===== src/rtl/pipe_stage_reg.sv =====
// Valid/ready pipeline stage register with flush and a saturating stall counter.
// Define PIPE_SKID_EN to add a skid entry and register in_ready.
module pipe_stage_reg #(
    parameter int DATA_W = 32,
    parameter int CNT_W  = 16
) (
    input  logic              clk,
    input  logic              rst,
    input  logic              in_valid,
    output logic              in_ready,
    input  logic [DATA_W-1:0] in_data,
    input  logic              flush,
    output logic              out_valid,
    input  logic              out_ready,
    output logic [DATA_W-1:0] out_data,
    input  logic              cnt_clr,
    output logic [CNT_W-1:0]  stall_cnt
);

    localparam logic [CNT_W-1:0] CNT_MAX = '1;

    logic              r_valid;
    logic [DATA_W-1:0] r_data;
    logic [CNT_W-1:0]  r_cnt;
    logic              w_accept;
    logic              w_emit;

    assign w_emit   = r_valid && out_ready;
    assign w_accept = in_valid && in_ready && !flush;

`ifdef PIPE_SKID_EN
    logic              r_sk_valid;
    logic [DATA_W-1:0] r_sk_data;

    // in_ready depends only on state (plus flush), never on out_ready
    assign in_ready = !r_sk_valid || flush;

    always_ff @(posedge clk or negedge rst) begin
        if (!rst) begin
            r_valid    <= 1'b0;
            r_data     <= '0;
            r_sk_valid <= 1'b0;
            r_sk_data  <= '0;
        end else if (flush) begin
            r_valid    <= 1'b0;
            r_data     <= '0;
            r_sk_valid <= 1'b0;
            r_sk_data  <= '0;
        end else if (w_emit && r_sk_valid) begin
            // in_ready is low while the skid is full, so no accept can collide here
            r_data     <= r_sk_data;
            r_sk_valid <= 1'b0;
        end else if (w_accept && (!r_valid || w_emit)) begin
            r_valid <= 1'b1;
            r_data  <= in_data;
        end else if (w_accept) begin
            r_sk_valid <= 1'b1;
            r_sk_data  <= in_data;
        end else if (w_emit) begin
            r_valid <= 1'b0;
        end
    end
`else
    assign in_ready = !r_valid || out_ready || flush;

    always_ff @(posedge clk or negedge rst) begin
        if (!rst) begin
            r_valid <= 1'b0;
            r_data  <= '0;
        end else if (flush) begin
            r_valid <= 1'b0;
            r_data  <= '0;
        end else if (w_accept) begin
            r_valid <= 1'b1;
            r_data  <= in_data;
        end else if (w_emit) begin
            r_valid <= 1'b0;
        end
    end
`endif

    always_ff @(posedge clk or negedge rst) begin
        if (!rst) begin
            r_cnt <= '0;
        end else if (cnt_clr) begin
            r_cnt <= '0;
        end else if (r_valid && !out_ready && r_cnt != CNT_MAX) begin
            r_cnt <= r_cnt + 1'b1;
        end
    end

    assign out_valid = r_valid;
    assign out_data  = r_data;
    assign stall_cnt = r_cnt;

endmodule


===== config.mk =====
export PLATFORM = ihp-sg13g2
export DESIGN_NAME = pipe_stage_reg
export DESIGN_NICKNAME = d
export VERILOG_FILES = /design/src/rtl/pipe_stage_reg.sv
export SDC_FILE = /design/constraint.sdc
export NUM_CORES = 1
export LEC_CHECK = 0
export BUFFER_PORTS_ARGS = -buffer_cell sg13g2_buf_2
export CAP_MARGIN = 20
export CORE_MARGIN = 30
export CORE_UTILIZATION = 25
export DETAILED_ROUTE_END_ITERATION = 10
export RECOVER_POWER = 100
export SETUP_SLACK_MARGIN = 0.15
export SKIP_LAST_GASP = 1
export SYNTH_ARGS = -nofsm -noshare
export SYNTH_HDL_FRONTEND = slang
export SYNTH_SLANG_ARGS = --single-unit

===== constraint.sdc =====
create_clock -name clk -period 1.4 [get_ports clk]
set_input_delay 0 -clock clk [delete_from_list [all_inputs] [get_ports clk]]
set_output_delay 0 -clock clk [all_outputs]
set_load 0.02 [all_outputs]

* After elaboration in Yosys (flattened, before gate mapping)
Cells that the tools add are included.
Storage, ports and cells: register bits 49, latch bits 0, bits in writable memories 0, bits in read-only memories 0, input port bits 38, output and inout bits 50, memories kept 0
Cells by class: add/subtract/negate cells 1, multiply operators 0, divide/modulo/power cells 0, order comparisons 0, equality and inequality tests 1, shift-type cells 0, mux-type cells 7, bitwise gates (word level) 0, reductions and logical operators 13
Operators by type and width (number):
- 32-bit two-way mux | 2
- 16-bit two-way mux | 2
- 16-bit by 1-bit adder with 16-bit output (second input constant) | 1
- 16-bit inequality test (second input constant) | 1
- 1-bit logical AND | 5
- 2-bit nonzero test | 2
- 1-bit logical NOT | 3
- 1-bit two-way mux | 3
- 3-bit nonzero test | 1
- 1-bit logical OR | 2

* Depth between registers and ports, before layout
Gate-level depths: netlist of run 1.
depth after elaboration 7, gate-level depth with buffers 6, depth with buffers taken out 4

* Worst setup path before layout of run 1
No wires, ideal clock.
path kind reg-to-reg, start point reg r_cnt[8] (netlist: stall_cnt[8]), end point reg r_cnt[9] (netlist: stall_cnt[9]), setup time 126 ps, data arrival time 961 ps, required time 1274 ps, slack 313 ps, cell stages (with the launch flop) 5, period minus slack after synthesis 1087 ps, cells stage by stage dfrbpq_1 > nand4_1 > nor3_2 > or3_2 > a21oi_1
On the way: word-level cells in the longest chain between the ends 3, elaborated cells between the ends (all ways) 6
Ends and longest elaborated chain:
- start, declared | RTL line 24 | logic [CNT_W-1:0] r_cnt;
- start signal, assigned | RTL line 88 | r_cnt <= r_cnt + 1'b1;
- 16-bit by 1-bit adder with 16-bit output or 16-bit inequality test (tied branches) | RTL line 88, 87
- 16-bit two-way mux or 1-bit logical AND (tied branches) | RTL line 87 | end else if (r_valid && !out_ready && r_cnt != CNT_MAX) begin
- 16-bit two-way mux or 2-bit nonzero test (tied branches)
Several ways; a longest one is shown, not always the timed one. The select of a mux whose other input is x is not followed. A chain may end at the register's enable or synchronous reset.

* Worst setup path in the final report of run 1
start point reg r_cnt[5] (netlist: stall_cnt[5]), end point reg r_cnt[11] (netlist: stall_cnt[11])
Same word-level chain as after synthesis.

==> impl_metrics.csv, run 1 <==
group,metric,value,unit
outcome,status,"finished, final reports clean",
synth,post_synth_main_area_contributors,"dfrbpq_1 (62%), a22oi_1 (8.9%), inv_1 (5.2%), a21oi_1 (3.3%), o21ai_1 (2.6%)",
clock_tree,cts_tree,"built",
layout,nNetsFinal,399,
global_routing,globalRouteTotalUtil,4.17,%
floorplan,die_h,185,microns
synth,yosysMostFrequentCell,"dfrbpq_1",
synth,syn_inst,211,
floorplan,start_util,25.9,%
synth,yosys.area.top_type,"dfrbpq_1",
worst_setup_path,slowest_delay,0.30,ns
pwr,power_density,513,nW/um^2
route,drtIter0Drc,84,
sta,hold_viol,0,
synth,yosys_register_bits,49,
clock_tree,clk_pin_slew,0.05,ns
hold_path,hold_path_class,"primary input to flop",
pwr,fin_total_pwr,2.81,mW
placement,io_buffers,87,
route,dr_total_vias,2050,
synth,synth_ff_type,"dfrbpq_1",
layout,synthToLayoutAreaGrowth,40.7,%
sta,setup_tns,0,ns
sta,grt_setup_unrepaired,"false",
synth,synth_common_cells,"dfrbpq_1 (49), inv_1 (37), a22oi_1 (32)",
global_routing,grt_max_degree,9,
route,drc_errors,0,
worst_setup_path,start_kind,"flop",
layout,drive_gt1_share,14.8,%
clock_tree,cts.sinks,49,
synth,ys_types,27,
synth,seq_area_frac_synth,61.8,%
synth,syn-num-nets,249,
global_routing,grt_overflow,0,
layout,diodes,0,
pwr,vdd.ir_drop.worst,7.79,mV
synth,yosys_warnings,1,
sta,setup_viol_count_final,0,
sta,drv_fanout,0,
route,wl,10700,microns
floorplan,core_area,15000,sq um
global_routing,grt_pass1_wl,15400,microns
synth,synth_top_area_share,61.8,%
placement,dp_hpwl,8070,microns
run,cap_viol_max_count,0,
route,ant_nets,0,
global_routing,grt_pass1_vias,2105,
sta,relSlewSlack,89.8,%
sta,fin_crit,1.16,ns
sta,finClkSkew,0.00417,ns
route,wire_per_inst,29.2,microns
synth,syn_area_per_cell,18.4,sq um
clock_tree,cts.htree.levels,3,
clock_tree,numCtsBuffers,9,
sta,worst_slew_pin_slew,0.255,ns
worst_setup_path,critPathMaxFanout,7,
sta,finalCritPeriodShare,82.9,%
worst_setup_path,arrival,1.29,ns
floorplan,die_w,185,microns
clock_tree,clk_latency,0.23,ns
worst_setup_path,cp_slowest_cell,"nor4_1",
route,vias_per_cell,5.60,
worst_setup_path,crit_type,"flop to flop",
clock_tree,cts_root_buffer,"buf_4",
floorplan,die-area,34100,sq um
sta,max_clock_freq,862,MHz
pwr,power.leakage,623,nW
worst_setup_path,path_delay_family,"simple AND/OR/NAND/NOR gates",
placement,placedCellCount,311,
worst_setup_path,critPathBufInv,0,
placement,routabilityCongestion,0.546,
floorplan,nWellTaps,0,
floorplan,io_pins,88,
worst_setup_path,cp_cell_sequence,"nand3_1, nor4_1, mux2_1, and2_1",
worst_setup_path,end_kind,"flop",
worst_setup_path,cp.required,1.53,ns
global_routing,antenna_found_initial,0,
layout,layout.cells.non_filler,366,
sta,maxSlewViolCount,0,
route,dr.pass1.iters,4,
clock_tree,cts.path.max_buffers,2,
floorplan,rows,32,
synth,syn-cell-area,3890,sq um
## repair_timing
action,CTS,global route
hold endpoints to repair,38,0
gates resized for setup,0,1
setup endpoints to repair,0,10
hold buffers,36,0
setup buffers,0,3
## metal layers
metal	routed length (microns)	vias up	global-route usage [%]
Metal5	5	-	0
Metal4	113	2	0.0391
Metal3	4360	27	6.05
Metal2	6210	939	11.2
Metal1	-	1082	-
## worst reg2reg max path, stage delays in order (launching register included)
cell      delay [ns]
dfrbpq_1        0.23
nand3_1         0.24
nor4_1          0.30
mux2_1          0.22
and2_1          0.07
## sequential cells by signal, indices dropped and copies added (netlist names)
signal / flops
out_data: 32
stall_cnt: 16
out_valid: 1
## metrics by stage
| step | setup slack [ns] | hold slack, ns | utilization (%) | area (sq um) |
|---|---|---|---|---|
| CTS | 0.222 | 0.0450 | 36.8 | 5530 |
| global route | 0.120 | 0.0520 | 36.4 | 5470 |
| finish | 0.239 | 0.0570 | 36.4 | 5470 |
| detailed placement | 0.237 | 0.137 | 31.7 | 4770 |
| global placement | 0.233 | 0.131 | 31.7 | 4770 |
| floorplan | 0.313 | 0.0527 | - | 3890 |
## power by group
group	total, mW	switching [mW]	internal [mW]
logic	0.259	0.133	0.126
clock network	0.576	0.323	0.252
registers	1.97	0.0192	1.95
total	2.81	0.476	2.33
## cells in the final DEF (no fill, tap or decap), types with 2 or more instances in the layout
cell | Yosys | routed
dfrbpq_1 | 49 | 49
nor2b_1 | 5 | 5
and2_1 | 4 | 4
a21oi_1 | 14 | 15
nand3b_1 | 2 | 2
dlygate4sd3_1 | 0 | 36
inv_1 | 37 | 44
nand2b_1 | 4 | 4
buf_4 | 0 | 11
nor4_1 | 1 | 2
and4_1 | 2 | 2
buf_1 | 9 | 74
nor3_1 | 7 | 7
buf_2 | 2 | 37
nor3_2 | 2 | 2
nand4_1 | 3 | 3
or3_1 | 4 | 4
o21ai_1 | 11 | 11
nor2_1 | 5 | 5
nand3_1 | 4 | 4
nand2_1 | 4 | 4
or4_1 | 3 | 3
a22oi_1 | 32 | 32
## cell type report
class	count	area, sq um
clock buffers	9	131
clock inverters	7	38.1
fillers	988	9570
inverters	37	201
multi-input cells	114	1190
flip-flops and latches	49	2400
repair buffers	150	1510
## path summary, 6_finish.rpt
path | cells after the start | slack [ns] | endpoint | startpoint
max | 4 | 0.24 | stall_cnt[11] | stall_cnt[5]
min | 4 | 0.06 | stall_cnt[2] | out_ready
max reg2reg | 4 | 0.24 | stall_cnt[11] | stall_cnt[5]
min reg2reg | 2 | 0.30 | stall_cnt[6] | stall_cnt[6]
max in group asynchronous | 4 | 0.48 | out_data[29] | rst
min in group asynchronous | 2 | 0.39 | stall_cnt[7] | rst
## cells by family (layout without fill, tap and decap cells)
logic type	Yosys count	in the layout	share of synthesized area, %
mux	1	1	0.467
simple gates	55	55	15.3
compound gates	58	58	15.1
buf+inv	48	203	7.33
flops	49	49	61.8
Power figures use the tool's default switching activity.
==> run 2, diff against run 1 <==
==> constraint.sdc (replaced) <==
create_clock -name clk -period 0.94 [get_ports clk]
set_input_delay 0 -clock clk [delete_from_list [all_inputs] [get_ports clk]]
set_output_delay 0 -clock clk [all_outputs]
set_load 0.02 [all_outputs]
==> impl_metrics.csv, run 2 (same netlist as run 1, synthesis figures left out) <==
group,metric,value,unit
outcome,status,"complete, but fails checks",
outcome,failed_checks,"setup timing",
layout,largest_reg_flops,32,
worst_setup_path,path_delay_family,"simple AND/OR/NAND/NOR gates",
layout,diodes,0,
worst_setup_path,critPathMaxFanout,7,
placement,dp_hpwl,8220,microns
worst_setup_path,rrSetupSlack,-0.06,ns
clock_tree,clk_latency,0.23,ns
hold_path,min_to,"stall_cnt[1]",
sta,setup_tns,-0.387,ns
route,dr_total_vias,2201,
sta,maxSlewViolCount,0,
layout,final_common_cell,"buf_1",
floorplan,rows,32,
floorplan,io_pins,88,
layout,multi_input_area,1290,sq um
worst_setup_path,r2r_start,"out_valid",
sta,finalCritPeriodShare,107,%
floorplan,start_util,25.9,%
pwr,clockPowerShare,19.6,%
route,dr.pass1.iters,4,
worst_setup_path,critPathBufInv,2,
placement,placedCellCount,339,
layout,fill_cells,923,
placement,io_buffers,87,
sta,hold_viol,0,
sta,fin_crit,1.00,ns
clock_tree,cts.path.max_buffers,2,
route,vias_per_cell,5.39,
sta,grt_setup_unrepaired,"true",
route,drc_errors,0,
sta,relSlewSlack,90.6,%
layout,final_core_util,41.5,%
clock_tree,numCtsBuffers,9,
layout,synthToLayoutAreaGrowth,60.3,%
route,drtIter0Drc,98,
worst_setup_path,slowest_delay,0.21,ns
worst_setup_path,cp_cell_sequence,"nand3b_1, buf_4, or3_2, buf_1, nor4_2, nor3_1",
pwr,swShare,16.6,%
clock_tree,cts.htree.levels,3,
pwr,seqPwrFrac,69.3,%
route,wire_per_inst,27.6,microns
worst_setup_path,arrival,1.11,ns
global_routing,grt_pass1_vias,2297,
route,ant_nets,0,
worst_setup_path,end_kind,"flop",
pwr,vdd.ir_drop.worst,7.62,mV
floorplan,die_h,185,microns
hold_path,worstHoldPathCells,4,
worst_setup_path,cp.required,1.05,ns
worst_setup_path,start_kind,"flop",
global_routing,grt_max_degree,9,
pwr,fin_total_pwr,4.25,mW
floorplan,nWellTaps,0,
worst_setup_path,reg2reg_depth,6,
global_routing,globalRouteTotalUtil,4.43,%
pwr,power_density,682,nW/um^2
sta,setup_viol_count_final,14,
floorplan,die-area,34100,sq um
layout,final_cell_mix,"buf_1 (89), buf_2 (48), inv_1 (44)",
pwr,pwr-share-comb,11.1,%
route,route.metal4.wl,342,microns
hold_path,holdCritStartpoint,"cnt_clr",
clock_tree,clk_pin_slew,0.05,ns
worst_setup_path,crit_type,"flop to flop",
hold_path,hold_path_class,"primary input to flop",
route,drt-metal2-wl,5910,microns
layout,nNetsFinal,441,
clock_tree,cts.sinks,49,
layout,ff_latch_area,2430,sq um
global_routing,grt_overflow,0,
sta,worst_slew_pin_slew,0.236,ns
pwr,power.leakage,595,nW
clock_tree,cts_root_buffer,"buf_4",
worst_setup_path,cp_slowest_cell,"or3_2",
pwr,switchingPower,0.704,mW
floorplan,die_w,185,microns
layout,design_area,6230,sq um
layout,layout.cells.non_filler,408,
clock_tree,cts_tree,"built",
route,wl,11300,microns
worst_setup_path,r2r-end,"stall_cnt[14]",
global_routing,grt_pass1_wl,16700,microns
floorplan,core_area,15000,sq um
layout,drive_gt1_share,27.9,%
global_routing,antenna_found_initial,0,
pwr,internal_power,3.55,mW
sta,timing.hold.ws,0.0560,ns
sta,drv_fanout,0,
placement,routabilityCongestion,0.556,
run,cap_viol_max_count,0,
placement,post-place-ws,-0.0667,ns
sta,setup_ws,-0.0645,ns
route,wl_metal3,5020,microns
placement,place_area,5150,sq um
sta,finClkSkew,0.00538,ns
sta,max_clock_freq,996,MHz
## run 2: power groups by stage
stage,sequential [mW],combinational [mW],clock [mW]
finish,2.95,0.472,0.833
global route,2.95,0.510,0.940
CTS,2.94,0.450,0.877
detailed placement,2.98,0.346,0
global placement,2.98,0.340,0
floorplan,3.03,0.0813,0
## run 2: area by class of cell
cell class	instances	area share, %
Sequential cell	49	39.0
Timing Repair Buffer	192	34.4
Multi-Input combinational cell	114	20.7
Inverter	37	3.23
Clock buffer	9	2.10
Clock inverter	7	0.611
## run 2: repair_timing
action | in CTS | in global routing
resized for setup | 16 | 25
hold buffers | 35 | 1
endpoints found under the setup margin | 49 | 49
hold endpoints to repair | 35 | 1
pin swaps | 14 | 21
setup buffers | 11 | 6
## run 2: worst reg2reg max path: stages (launching register included)
cell	delay [ns]
dfrbpq_2	0.19
nand3b_1	0.12
buf_4	0.12
or3_2	0.21
buf_1	0.10
nor4_2	0.09
nor3_1	0.06
## run 2: worst max path at each step
stage,startpoint,endpoint,slack [ns],depth (start not counted)
2_1_floorplan,stall_cnt[7],stall_cnt[12],-0.06,4
3_3_place_gp,out_valid,stall_cnt[7],-0.06,5
3_5_place_dp,out_valid,stall_cnt[9],-0.07,5
4_1_cts,stall_cnt[0],stall_cnt[7],-0.05,5
5_1_grt,stall_cnt[0],stall_cnt[10],-0.13,6
6_report,out_valid,stall_cnt[14],-0.06,6
## run 2: per-layer routing
layer	vias to the layer above	GRT usage, %	part of all wire [%]
Metal5	-	0	0
Metal4	0	0.299	3.0
Metal3	50	7.20	45
Metal2	984	10.6	52
Metal1	1167	-	-
==> run 3, diff against run 2 <==
==> constraint.sdc (replaced) <==
create_clock -name clk -period 1 [get_ports clk]
set_input_delay 0 -clock clk [delete_from_list [all_inputs] [get_ports clk]]
set_output_delay 0 -clock clk [all_outputs]
set_load 0.02 [all_outputs]
==> impl_metrics.csv, run 3 (same netlist as run 1, synthesis figures left out) <==
group,metric,value,unit
layout,nNetsFinal,436,
clock_tree,clk_pin_slew,0.05,ns
sta,relSlewSlack,90.8,%
worst_setup_path,cp.required,1.11,ns
global_routing,grt_pass1_wl,16300,microns
route,dr_total_vias,2127,
floorplan,nWellTaps,0,
floorplan,rows,32,
global_routing,grt_max_degree,9,
route,drc_errors,0,
placement,placedCellCount,331,
sta,fin_crit,0.981,ns
layout,largest_reg_flops,32,
floorplan,die_h,185,microns
layout,final_core_util,40.8,%
route,vias_per_cell,5.28,
layout,diodes,0,
placement,routabilityCongestion,0.544,
pwr,power.leakage,598,nW
floorplan,die-area,34100,sq um
worst_setup_path,critPathMaxFanout,8,
route,wl,11100,microns
pwr,pwr-share-comb,10.7,%
layout,final_common_cell,"buf_1",
layout,layout.cells.non_filler,403,
layout,design_area,6140,sq um
clock_tree,cts.sinks,49,
sta,worst_slew_pin_slew,0.231,ns
pwr,vdd.ir_drop.worst,5.93,mV
pwr,clockPowerShare,19.6,%
layout,final_cell_mix,"buf_1 (82), buf_2 (52), inv_1 (44)",
global_routing,globalRouteTotalUtil,4.35,%
pwr,seqPwrFrac,69.6,%
placement,io_buffers,87,
sta,finClkSkew,0.00303,ns
worst_setup_path,cp_slowest_cell,"or4_2",
clock_tree,clk_latency,0.23,ns
route,drtIter0Drc,38,
sta,maxSlewViolCount,0,
layout,drive_gt1_share,29.8,%
worst_setup_path,path_delay_family,"simple AND/OR/NAND/NOR gates",
worst_setup_path,end_kind,"flop",
sta,grt_setup_unrepaired,"true",
worst_setup_path,crit_type,"flop to flop",
sta,hold_viol,0,
sta,finalCritPeriodShare,98.1,%
hold_path,hold_path_class,"primary input to async pin",
sta,drv_fanout,0,
pwr,swShare,16.5,%
floorplan,die_w,185,microns
run,cap_viol_max_count,0,
global_routing,grt_overflow,0,
sta,setup_tns,0,ns
placement,place_area,5030,sq um
worst_setup_path,slowest_delay,0.24,ns
clock_tree,cts_tree,"built",
pwr,power_density,647,nW/um^2
pwr,internal_power,3.32,mW
worst_setup_path,critPathBufInv,2,
worst_setup_path,start_kind,"flop",
clock_tree,cts.path.max_buffers,2,
floorplan,start_util,25.9,%
global_routing,antenna_found_initial,0,
sta,max_clock_freq,1020,MHz
route,ant_nets,0,
clock_tree,cts_root_buffer,"buf_4",
layout,fill_cells,932,
pwr,fin_total_pwr,3.98,mW
worst_setup_path,arrival,1.09,ns
pwr,switchingPower,0.658,mW
sta,setup_viol_count_final,0,
placement,dp_hpwl,8270,microns
global_routing,grt_pass1_vias,2259,
outcome,status,"finished, final reports clean",
clock_tree,cts.htree.levels,3,
layout,synthToLayoutAreaGrowth,58.0,%
floorplan,core_area,15000,sq um
worst_setup_path,cp_cell_sequence,"nand3b_1, buf_4, buf_1, or4_2, o21ai_1, a21oi_1",
route,dr.pass1.iters,4,
route,wire_per_inst,27.5,microns
clock_tree,numCtsBuffers,9,
floorplan,io_pins,88,
## run 3: path summary, 6_finish.rpt
path	from	cells past startpoint	to	slack, ns
setup / recovery	out_valid	6	stall_cnt[12]	0.02
hold / removal	rst	1	stall_cnt[1]	0.11
setup reg to reg	out_valid	6	stall_cnt[12]	0.02
hold reg to reg	out_data[14]	2	out_data[14]	0.32
max in group asynchronous	rst	3	out_data[7]	0.37
min in group clk	out_ready	6	stall_cnt[2]	0.19
## run 3: timing repair
item / CTS / global route
setup buffers: 14 / 7
gates resized for setup: 24 / 26
pin swaps: 16 / 45
setup endpoints to repair: 47 / 49
hold endpoints to repair: 35 / 0
hold buffers: 35 / 0
## run 3: area by class of cell
| class | count | area [sq um] | share of cell area, % |
|---|---|---|---|
| Inverter | 37 | 201 | 3.28 |
| Clock buffer | 9 | 131 | 2.13 |
| Clock inverter | 7 | 38.1 | 0.620 |
| Timing Repair Buffer | 187 | 2040 | 33.3 |
| Sequential cell | 49 | 2430 | 39.6 |
| Multi-Input combinational cell | 114 | 1300 | 21.2 |
## run 3: layer usage
| metal | track usage, % | wire length (microns) | vias to the layer above |
|---|---|---|---|
| Metal3 | 6.54 | 4560 | 23 |
| Metal2 | 11.4 | 6390 | 953 |
| Metal4 | 0 | 116 | 0 |
| Metal5 | 0 | 0 | - |
| Metal1 | - | - | 1151 |
## run 3: worst reg2reg max path, delay by kind of cell (launching register included)
kind	cells	stage delay [ns]
buf+inv	2	0.18
simple gates	2	0.33
flops	1	0.20
compound gates	2	0.16
## run 3: power by group through the flow
stage	Clock, mW	Combinational [mW]	Sequential (mW)
2_1_floorplan	0	0.0729	2.85
3_3_place_gp	0	0.303	2.80
3_5_place_dp	0	0.310	2.80
4_1_cts	0.821	0.417	2.77
5_1_grt	0.880	0.460	2.77
6_report	0.781	0.426	2.77
## run 3: through the flow
step                      setup slack (ns)  hold WS [ns]
after floorplan                   -0.00295        0.0527
after global placement              0.0318         0.143
after detailed placement           0.00656         0.150
after CTS                           0.0415        0.0253
after global routing               -0.0205         0.116
final                               0.0190         0.114
